## src/rtl/i2c_rx_fifo_pkg.sv

```systemverilog
// Shared constants for the I2C receive FIFO: geometry, status bit positions
// and the data-mux address that pops the FIFO.
package i2c_rx_fifo_pkg;

  localparam int RX_FIFO_DEPTH = 8;
  localparam int RX_FIFO_AW    = 3;
  localparam int RX_DATA_W     = 8;

  localparam int ST_RXEMPTY = 0;
  localparam int ST_RXFULL  = 1;
  localparam int ST_RXOVF   = 2;
  localparam int ST_RXTHR   = 3;

  localparam logic [7:0] DM_CTRL   = 8'h00;
  localparam logic [7:0] DM_STATUS = 8'h04;
  localparam logic [7:0] DM_RXDATA = 8'h08;

endpackage

```

## src/rtl/i2c_rx_fifo_if.sv

```systemverilog
// Bundle between the byte shifter / APB decode (master) and the receive
// FIFO (slave).
interface i2c_rx_fifo_if #(
  parameter int DATA_W = 8,
  parameter int ADDR_W = 3
);
  logic              wrEn;
  logic [DATA_W-1:0] wrData;
  logic              rdEn;
  logic              flush;
  logic              ovfClr;
  logic [ADDR_W:0]   thresh;
  logic [DATA_W-1:0] rxData;
  logic              empty;
  logic              full;
  logic [ADDR_W:0]   level;
  logic              overflow;
  logic              thrIrq;

  modport master (
    output wrEn, wrData, rdEn, flush, ovfClr, thresh,
    input  rxData, empty, full, level, overflow, thrIrq
  );

  modport slave (
    input  wrEn, wrData, rdEn, flush, ovfClr, thresh,
    output rxData, empty, full, level, overflow, thrIrq
  );
endinterface

```

## src/rtl/i2c_rx_fifo_mem.sv

```systemverilog
// DEPTH x DATA_W register file: one synchronous write port, one
// asynchronous read port. Contents are intentionally not reset.
module i2c_rx_fifo_mem #(
  parameter int DEPTH  = 8,
  parameter int ADDR_W = 3,
  parameter int DATA_W = 8
) (
  input  logic              clk,
  input  logic              we,
  input  logic [ADDR_W-1:0] waddr,
  input  logic [DATA_W-1:0] wdata,
  input  logic [ADDR_W-1:0] raddr,
  output logic [DATA_W-1:0] rdata
);

  logic [DATA_W-1:0] mem_q [DEPTH];

  always_ff @(posedge clk) begin
    if (we) mem_q[waddr] <= wdata;
  end

  assign rdata = mem_q[raddr];

endmodule

```

## src/rtl/i2c_rx_fifo.sv

```systemverilog
// Show-ahead receive FIFO with explicit level, sticky overflow and flush.
// Optional threshold interrupt enabled by defining I2C_RX_FIFO_THRESH_EN.
module i2c_rx_fifo
  import i2c_rx_fifo_pkg::*;
#(
  parameter int DEPTH  = RX_FIFO_DEPTH,
  parameter int ADDR_W = RX_FIFO_AW,
  parameter int DATA_W = RX_DATA_W
) (
  input  logic          pclk,
  input  logic          reset,
  i2c_rx_fifo_if.slave  bus
);

  localparam logic [ADDR_W:0] LVL_FULL = (ADDR_W+1)'(DEPTH);

  logic [ADDR_W-1:0] wr_ptr_q, wr_ptr_d;
  logic [ADDR_W-1:0] rd_ptr_q, rd_ptr_d;
  logic [ADDR_W:0]   level_q, level_d;
  logic              overflow_q, overflow_d;
  logic              empty_s, full_s, push, pop, drop;
  logic [DATA_W-1:0] rd_data;

  always_comb begin
    empty_s = (level_q == '0);
    full_s  = (level_q == LVL_FULL);
    // A pop frees the slot the simultaneous push needs, so full+rdEn still accepts.
    push = bus.wrEn && (!full_s || bus.rdEn) && !bus.flush;
    pop  = bus.rdEn && !empty_s && !bus.flush;
    drop = bus.wrEn && full_s && !bus.rdEn;

    wr_ptr_d   = wr_ptr_q;
    rd_ptr_d   = rd_ptr_q;
    level_d    = level_q;
    overflow_d = overflow_q;

    if (bus.flush) begin
      wr_ptr_d   = '0;
      rd_ptr_d   = '0;
      level_d    = '0;
      overflow_d = 1'b0;
    end else begin
      if (push) wr_ptr_d = wr_ptr_q + 1'b1;
      if (pop)  rd_ptr_d = rd_ptr_q + 1'b1;
      case ({push, pop})
        2'b10:   level_d = level_q + 1'b1;
        2'b01:   level_d = level_q - 1'b1;
        default: level_d = level_q;
      endcase
      if (drop)            overflow_d = 1'b1;
      else if (bus.ovfClr) overflow_d = 1'b0;
    end
  end

  always_ff @(posedge pclk or posedge reset) begin
    if (reset) begin
      wr_ptr_q   <= '0;
      rd_ptr_q   <= '0;
      level_q    <= '0;
      overflow_q <= 1'b0;
    end else begin
      wr_ptr_q   <= wr_ptr_d;
      rd_ptr_q   <= rd_ptr_d;
      level_q    <= level_d;
      overflow_q <= overflow_d;
    end
  end

  i2c_rx_fifo_mem #(
    .DEPTH  (DEPTH),
    .ADDR_W (ADDR_W),
    .DATA_W (DATA_W)
  ) u_mem (
    .clk   (pclk),
    .we    (push),
    .waddr (wr_ptr_q),
    .wdata (bus.wrData),
    .raddr (rd_ptr_q),
    .rdata (rd_data)
  );

`ifdef I2C_RX_FIFO_THRESH_EN
  logic thr_irq_q, thr_irq_d;

  always_comb begin
    thr_irq_d = !bus.flush && (bus.thresh != '0) && (level_d >= bus.thresh);
  end

  always_ff @(posedge pclk or posedge reset) begin
    if (reset) thr_irq_q <= 1'b0;
    else       thr_irq_q <= thr_irq_d;
  end

  assign bus.thrIrq = thr_irq_q;
`else
  logic unused_thresh;
  assign unused_thresh = ^bus.thresh;
  assign bus.thrIrq    = 1'b0;
`endif

  assign bus.rxData   = empty_s ? '0 : rd_data;
  assign bus.empty    = empty_s;
  assign bus.full     = full_s;
  assign bus.level    = level_q;
  assign bus.overflow = overflow_q;

endmodule
```

## src/flat_wrapper.sv

```systemverilog
// flat-port wrapper written by rule: the top's interface ports become plain ports
module i2c_rx_fifo_flat import i2c_rx_fifo_pkg::*;
#(
  parameter int DEPTH  = RX_FIFO_DEPTH,
  parameter int ADDR_W = RX_FIFO_AW,
  parameter int DATA_W = RX_DATA_W
)
  (pclk, reset, bus_wrEn, bus_wrData, bus_rdEn, bus_flush, bus_ovfClr, bus_thresh, bus_rxData, bus_empty, bus_full, bus_level, bus_overflow, bus_thrIrq);
  i2c_rx_fifo_if #(.DATA_W(DATA_W), .ADDR_W(ADDR_W)) bus_i ();
  input  logic pclk;
  input  logic reset;
  input wire logic [$bits(bus_i.wrEn)-1:0] bus_wrEn;
  input wire logic [$bits(bus_i.wrData)-1:0] bus_wrData;
  input wire logic [$bits(bus_i.rdEn)-1:0] bus_rdEn;
  input wire logic [$bits(bus_i.flush)-1:0] bus_flush;
  input wire logic [$bits(bus_i.ovfClr)-1:0] bus_ovfClr;
  input wire logic [$bits(bus_i.thresh)-1:0] bus_thresh;
  output wire logic [$bits(bus_i.rxData)-1:0] bus_rxData;
  output wire logic [$bits(bus_i.empty)-1:0] bus_empty;
  output wire logic [$bits(bus_i.full)-1:0] bus_full;
  output wire logic [$bits(bus_i.level)-1:0] bus_level;
  output wire logic [$bits(bus_i.overflow)-1:0] bus_overflow;
  output wire logic [$bits(bus_i.thrIrq)-1:0] bus_thrIrq;
  assign bus_i.wrEn = bus_wrEn;
  assign bus_i.wrData = bus_wrData;
  assign bus_i.rdEn = bus_rdEn;
  assign bus_i.flush = bus_flush;
  assign bus_i.ovfClr = bus_ovfClr;
  assign bus_i.thresh = bus_thresh;
  assign bus_rxData = bus_i.rxData;
  assign bus_empty = bus_i.empty;
  assign bus_full = bus_i.full;
  assign bus_level = bus_i.level;
  assign bus_overflow = bus_i.overflow;
  assign bus_thrIrq = bus_i.thrIrq;
  i2c_rx_fifo #(.DEPTH(DEPTH), .ADDR_W(ADDR_W), .DATA_W(DATA_W)) u_core (.pclk(pclk), .reset(reset), .bus(bus_i));
endmodule
```

## config.mk

```make
export PLATFORM = ihp-sg13g2
export DESIGN_NAME = i2c_rx_fifo_flat
export DESIGN_NICKNAME = d
export VERILOG_FILES = /design/src/rtl/i2c_rx_fifo_pkg.sv /design/src/rtl/i2c_rx_fifo_if.sv /design/src/rtl/i2c_rx_fifo_mem.sv /design/src/rtl/i2c_rx_fifo.sv /design/src/flat_wrapper.sv
export SDC_FILE = /design/constraint.sdc
export NUM_CORES = 1
export LEC_CHECK = 0
export BUFFER_PORTS_ARGS = -buffer_cell sg13g2_buf_2
export CORE_ASPECT_RATIO = 1.25
export CORE_MARGIN = 30
export CORE_UTILIZATION = 49
export CTS_CLUSTER_DIAMETER = 50
export DETAILED_ROUTE_END_ITERATION = 12
export GPL_TIMING_DRIVEN = 0
export PLACE_DENSITY = 0.7
export SYNTH_ARGS = -nofsm -noshare
export SYNTH_HDL_FRONTEND = slang
export SYNTH_SLANG_ARGS = --single-unit
```

## constraint.sdc

```tcl
create_clock -name pclk -period 1.48 [get_ports pclk]
set_input_delay 0.222 -clock pclk [delete_from_list [all_inputs] [get_ports pclk]]
set_output_delay 0.222 -clock pclk [all_outputs]
set_load 0.02 [all_outputs]
```

==> results by group, run 1 <==
Final layout
  • Design Area, Final: 8200 µm²
  • Filler cell count: 638
  • Share of cells above drive strength 1: 20.5%
  • Area Overhead vs Synth: 25.6%
  • Utilization after layout: 62.1%
  • Fin nets: 419
  • Post-Layout Cell Count: 404
  • Antenna fix cells: 0

Global route
  • Largest net degree at the start of global routing: 17
  • Aggregate global-route resource usage: 5.28%
  • Initial antenna violation count: 0
  • GRT overflow: 0
  • First-pass GRT wire length: 17.7 mm
  • Number of global-route vias before repair: 2560

Timing
  • Max Clk Rate: 0.697 GHz
  • Unrepaired setup endpoints after global routing: true
  • Final setup violation count: 0
  • Final hold vios: 0
  • Max-fanout violation count: 1
  • Hold slack: 106 ps
  • Rel. slew slack: 86.9%
  • Tmin final: 1430 ps
  • Setup_tns: 0 ps
  • Max Slew Vio Count: 0
  • Clk_skew: 6.44 ps
  • Slew of the pin with the lowest slew margin: 328 ps
  • Tcrit/Tclk final: 96.9%

Detailed routing
  • Drt wl/cell: 28.5 µm
  • Antenna Violating Nets Remaining: 0
  • Vias: 2333
  • 1st-iter DRT viols: 94
  • Via density: 5.77
  • Total wire length: 11.5 mm
  • Drt pass-1 iters: 4
  • DRC: 0

Yosys
  • Synth top area cells: dfrbpq_1 (56%), mux2_1 (18%), mux4_1 (9.3%), a21oi_1 (1.8%), nand2b_1 (1.5%)
  • Yosys warnings: 1
  • Post-synth top area share: 56.3%
  • Post-synthesis cell count: 270
  • Post-Syn Area per Cell: 24.2 µm²
  • Largest area contributor in the netlist: dfrbpq_1
  • Seq cells post-synth: 75
  • Post-Syn Area: 6520 µm²
  • Register area share after synthesis: 56.3%
  • Yosys cell types: 32

Setup path
  • Flop-to-flop setup slack: 110 ps
  • Max stage delay on crit path: 190 ps
  • CP most frequent cell: buf_8
  • Crit-path max FO: 8
  • Crit-path cells: buf_8 > buf_8 > buf_8 > buf_8 > mux4_1 > nand2_2 > a21oi_2 > buf_8
  • Crit. Startpoint: u_core.rd_ptr_q[1]$_DFFE_PP0P_
  • CP required: 1260 ps
  • Critical path endpoint: bus_rxData[1]
  • Worst Path Arrival: 1210 ps
  • Kind of critical path: reg -> out
  • Slowest cell on crit path: dfrbpq_1
  • RR Endpoint: u_core.u_mem.mem_q[3][3]$_DFFE_PP_
  • FF-to-FF Start: u_core.bus.level[0]$_DFFE_PP0P_
  • Startpoint Class: flip-flop
  • Reg2Reg Depth: 8
  • Worst setup EP type: output pin

Floorplan
  • Core Region: 13200 µm²
  • Die W: 163 µm
  • Io pins: 34
  • Die area: 30800 µm²
  • Initial Utilization: 49.4%
  • Tap cells: 0
  • Die Y-Extent: 189 µm
  • Std-Cell Rows: 34

Clock network
  • CTS tree: built
  • Clock transition at path regs: 30 ps
  • Worst skew pair latency: 330 ps
  • Bufs on Longest Clock Path: 2
  • Depth of the CTS H-tree: 4
  • Root buffer selected by CTS: buf_4
  • CTS Sinks: 75
  • TritonCTS Buffers: 17

Placement
  • Inst Count DP: 372
  • Placer congestion estimate: 0.496
  • Placed instance area: 7320 µm²
  • Detail Placement HPWL: 8.20 mm
  • PortBufs: 28

Flow run
  • Max-cap violations: 0

Hold path
  • Hold depth: 4
  • HP Class: in -> reg

Run status
  • Outcome: finished, violations left
  • Failing checks: max-fanout violations

Pwr
  • Cell Pwr Density: 623 nW/µm²
  • Leak Pwr: 374 nW
  • VDD IR max: 2.91 mV
-- timing repair --
item | 4_1_cts | 5_1_grt
hold buffers | 0 | 0
hold endpoints to repair | 0 | 0
pin swaps | 6 | 3
resized for setup | 43 | 11
setup endpoints to repair | 44 | 14
setup buffers | 9 | 4
-- sequential cells by signal, indices dropped and copies added, names as in the netlist --
| signal | flops |
|---|---|
| u_core.bus.level | 4 |
| u_core.bus.overflow | 1 |
| u_core.rd_ptr_q | 3 |
| u_core.u_mem.mem_q | 64 |
| u_core.wr_ptr_q | 3 |
-- stage by stage --
step           power (mW)  worst slack (ps)
2_1_floorplan        3.51               226
3_3_place_gp         3.65             -56.3
3_5_place_dp         3.67              -471
4_1_cts              5.13             -34.4
5_1_grt              5.28             -14.1
6_report             5.11              45.9
-- per-layer routing --
layer / vias up / GRT usage, % / routed length [µm]
Metal5: - / 0 / 0
Metal4: 0 / 0.418 / 339
Metal3: 34 / 8.23 / 4900
Metal2: 1033 / 13.0 / 6250
Metal1: 1266 / - / -
-- power by group --
part / switching, mW / total (mW) / internal, mW
clock: 0.529 / 1.35 / 0.824
sequential: 0.0837 / 3.13 / 3.04
combinational: 0.243 / 0.625 / 0.382
-- cell families (layout without fill, tap and decap cells) --
family	Yosys count	in the layout	share of synthesized area, %
other cells	2	65	0.222
compound gates	20	20	3.00
flops	75	75	56.3
simple gates	65	65	9.76
buf+inv	25	96	2.89
xor+xnor	3	3	0.667
mux	80	80	27.1
-- layout by cell type, fill, tap and decap left out, types with 2 or more instances in the layout --
cell type	netlist	layout
nand2_1	11	9
o21ai_1	3	3
nand4_1	7	7
nor2b_1	4	4
buf_8	0	32
nand3_1	10	10
tiehi	1	64
mux4_1	16	16
buf_1	11	15
or4_1	2	2
nand2b_1	11	11
a21oi_2	0	5
a21oi_1	13	8
buf_16	0	2
buf_2	4	29
a21o_1	2	2
nand2_2	0	2
inv_1	8	12
buf_4	2	5
dfrbpq_1	75	73
xor2_1	2	2
nor4_2	3	3
dfrbpq_2	0	2
mux2_1	64	64
nor3_1	3	3
nor2_1	7	7
-- layout make-up --
class	instances	area, µm²	share of cell area [%]
flip-flops and latches	75	3680	44.9
multi-input cells	168	2680	32.7
repair buffers	51	708	8.63
tie cells	65	472	5.75
clock buffers	17	392	4.78
plain buffers	15	191	2.32
inverters	8	49.0	0.598
clock inverters	5	27.2	0.332
-- how the worst min path moves through the flow --
stage                                                  start                                  to
after floorplan           u_core.u_mem.mem_q[1][0]$_DFFE_PP_  u_core.u_mem.mem_q[1][0]$_DFFE_PP_
after global placement    u_core.u_mem.mem_q[1][6]$_DFFE_PP_  u_core.u_mem.mem_q[1][6]$_DFFE_PP_
after detailed placement  u_core.u_mem.mem_q[4][2]$_DFFE_PP_  u_core.u_mem.mem_q[4][2]$_DFFE_PP_
after CTS                                         bus_ovfClr     u_core.bus.overflow$_DFFE_PP0P_
after global routing                              bus_ovfClr     u_core.bus.overflow$_DFFE_PP0P_
final                                             bus_ovfClr     u_core.bus.overflow$_DFFE_PP0P_
-- Yosys cell counts --
library cell and count:
nor2b_2 1, nand2_1 11, mux2_1 64, or2_1 1
tiehi 1, dfrbpq_1 75, buf_2 4, a221oi_1 1
mux4_1 16, or4_1 2, and3_1 1, a21oi_1 13
nor2_1 7, buf_1 11, and2_1 1, nor2_2 1
nor2b_1 4, nand3_1 10, nand3b_1 1, nand4_1 7
xnor2_1 1, a22oi_1 1, nor3_1 3, nor4_2 3
o21ai_1 3, a21o_1 2, xor2_1 2, tielo 1
inv_1 8, and4_1 1, buf_4 2, nand2b_1 11
-- critical path, delay by kind of cell, from the launching register on --
family,cells,cell delay (ps)
buffers and inverters,5,420
flip-flops,1,190
multiplexers,1,130
AO/OA/AOI/OAI,1,90
AND/OR/NAND/NOR,1,60
No activity file was read; power rests on OpenSTA's default activity.
==> inputs of run 2 (changes only) <==
--- a/config.mk
+++ b/config.mk
@@ -9,10 +9,10 @@
 export CORE_ASPECT_RATIO = 1.25
 export CORE_MARGIN = 30
 export CORE_UTILIZATION = 49
-export CTS_CLUSTER_DIAMETER = 50
 export DETAILED_ROUTE_END_ITERATION = 12
 export GPL_TIMING_DRIVEN = 0
-export PLACE_DENSITY = 0.7
+export PLACE_DENSITY = 0.73
+export RECOVER_POWER = 25
 export SYNTH_ARGS = -nofsm -noshare
 export SYNTH_HDL_FRONTEND = slang
 export SYNTH_SLANG_ARGS = --single-unit
==> constraint.sdc (replaced) <==
create_clock -name pclk -period 1.15 [get_ports pclk]
set_input_delay 0.1725 -clock pclk [delete_from_list [all_inputs] [get_ports pclk]]
set_output_delay 0.1725 -clock pclk [all_outputs]
set_load 0.02 [all_outputs]
==> run 2 against run 1 <==
  * The run ends with max-fanout violations, negative setup slack unresolved
  * Via count grew 4.4%
  * Global-route usage grew 0.25 points
  * Largest power group unchanged
  * Critical path type unchanged
  * Routed wire length grew 5.5%
  * Sequential share of layout area shrank 1.5 points
  * Clock skew shrank 1.8 ps
==> results by group, run 2 (synthesized netlist as in run 1, its figures left out) <==
Timing
  • Max Slew Vio Count: 0
  • Tcrit/Tclk final: 121%
  • Final hold vios: 0
  • Max Clk Rate: 0.718 GHz
  • Tmin final: 1390 ps
  • Slew of the pin with the lowest slew margin: 243 ps
  • Unrepaired setup endpoints after global routing: true
  • Max-fanout violation count: 1
  • Final setup violation count: 48
  • Clk_skew: 4.59 ps
  • Setup WS post-layout: -243 ps
  • Rel. slew slack: 90.3%
  • Hold slack: 57.1 ps

Pwr
  • Cell Pwr Density: 795 nW/µm²
  • Clock power frac: 27.8%
  • Sw Pwr: 1.15 mW
  • Gate power share: 12.6%
  • Leak Pwr: 362 nW
  • Sequential power share: 59.5%
  • Pint: 5.60 mW
  • Switching Share: 17.0%
  • VDD IR max: 4.87 mV

Setup path
  • Worst setup EP type: output pin
  • Slowest cell on crit path: dfrbpq_2
  • Reg2Reg Depth: 7
  • Max stage delay on crit path: 210 ps
  • CP required: 980 ps
  • Crit-path max FO: 6
  • Worst path depth: 7
  • Flop-to-flop setup slack: -40 ps
  • CP top delay family: buffers and inverters
  • Crit-path cells: buf_16 > buf_16 > buf_16 > mux4_1 > nand2_2 > a21oi_2 > buf_8
  • Kind of critical path: reg -> out
  • Worst Path Buf+Inv: 4
  • CP most frequent cell: buf_16
  • Startpoint Class: flip-flop
  • Worst Path Arrival: 1220 ps

Floorplan
  • Initial Utilization: 49.4%
  • Core Region: 13200 µm²
  • Die Y-Extent: 189 µm
  • Die area: 30800 µm²
  • Std-Cell Rows: 34
  • Die W: 163 µm
  • Io pins: 34
  • Tap cells: 0

Final layout
  • Reg with most FFs: u_core.u_mem.mem_q
  • Area Overhead vs Synth: 30.2%
  • Most common cell after layout, fill and taps aside: dfrbpq_1
  • Antenna fix cells: 0
  • Max reg flops: 64
  • Fin nets: 427
  • Most frequent cells in the layout: dfrbpq_1 (68), mux2_1 (64), tiehi (64)
  • Share of cells above drive strength 1: 22.0%

Hold path
  • Hold depth: 4
  • HP Class: in -> reg

Flow run
  • Max-cap violations: 0

Clock network
  • Depth of the CTS H-tree: 4
  • Worst skew pair latency: 330 ps
  • Root buffer selected by CTS: buf_4
  • Bufs on Longest Clock Path: 2
  • CTS tree: built
  • CTS Sinks: 75
  • TritonCTS Buffers: 17
  • Clock transition at path regs: 30 ps

Run status
  • Outcome: finished, violations left
  • Failing checks: max-fanout violations, negative setup slack

Global route
  • Number of global-route vias before repair: 2618
  • GRT overflow: 0
  • Aggregate global-route resource usage: 5.53%
  • Largest net degree at the start of global routing: 17
  • Initial antenna violation count: 0
  • First-pass GRT wire length: 18.3 mm

Placement
  • Detail Placement HPWL: 8.02 mm
  • Placer congestion estimate: 0.478
  • PortBufs: 28
  • Dpl ws: -790 ps

Detailed routing
  • 1st-iter DRT viols: 93
  • DRC: 0
  • Via density: 5.77
  • Drt wl/cell: 28.7 µm
  • Total wire length: 12.1 mm
  • Vias: 2436
  • Antenna Violating Nets Remaining: 0
  • Drt pass-1 iters: 4
run 2: timing repair:
action,4_1_cts,5_1_grt
hold buffers,0,0
gates cloned,0,0
endpoints found under the setup margin,79,74
pin swaps,10,12
resized for setup,48,20
setup buffers,18,7
run 2: layout make-up:
cell class | count | area, µm²
clock buffers | 27 | 464
tie cells | 65 | 472
fillers | 617 | 4710
clock inverters | 5 | 27.2
multi-input cells | 168 | 2680
plain buffers | 10 | 171
flip-flops and latches | 75 | 3690
inverters | 8 | 49.0
repair buffers | 64 | 942
run 2: power groups by stage:
stage                     combinational (mW)  clock (mW)  sequential [mW]
after floorplan                        0.501           0             4.02
after global routing                   0.915        2.01             4.04
after detailed placement               0.671           0             4.05
after global placement                 0.642           0             4.05
after CTS                              0.814        1.91             4.02
final                                  0.851        1.88             4.02
run 2: per-stage QoR:
| stage | total power, mW | instances | TNS (ps) | utilization, % | instance area [µm²] |
|---|---|---|---|---|---|
| finish | 6.75 | 422 | -2580 | 64.3 | 8500 |
| global route | 6.97 | 422 | -7340 | 64.3 | 8500 |
| CTS | 6.74 | 418 | -2270 | 63.4 | 8360 |
| detailed placement | 4.73 | 372 | -27660 | 55.5 | 7320 |
| global placement | 4.69 | 361 | -13480 | 54.9 | 7240 |
| floorplan | 4.52 | 333 | 0 | - | 6990 |
run 2: layer usage:
layer / vias up / wire length (µm) / GRT usage [%]
Metal5: - / 0 / 0
Metal4: 0 / 230 / 0.159
Metal3: 41 / 4810 / 8.24
Metal2: 1105 / 7090 / 14.3
Metal1: 1290 / - / -
run 2: path summary, 6_finish.rpt:
kind                                                    startpoint                            endpoint
worst min register to register  u_core.u_mem.mem_q[4][4]$_DFFE_PP_  u_core.u_mem.mem_q[4][4]$_DFFE_PP_
min in group asynchronous                                    reset     u_core.bus.level[3]$_DFFE_PP0P_
worst max-delay path                u_core.rd_ptr_q[0]$_DFFE_PP0P_                       bus_rxData[4]
worst min-delay path                                    bus_ovfClr     u_core.bus.overflow$_DFFE_PP0P_
max in group asynchronous                                    reset     u_core.bus.level[0]$_DFFE_PP0P_
worst max register to register     u_core.bus.level[0]$_DFFE_PP0P_  u_core.u_mem.mem_q[2][0]$_DFFE_PP_
run 2: worst min-delay path, stage by stage:
cell and delay [ps]:
buf_2 50, inv_1 30, a22oi_1 70, nor2_1 40
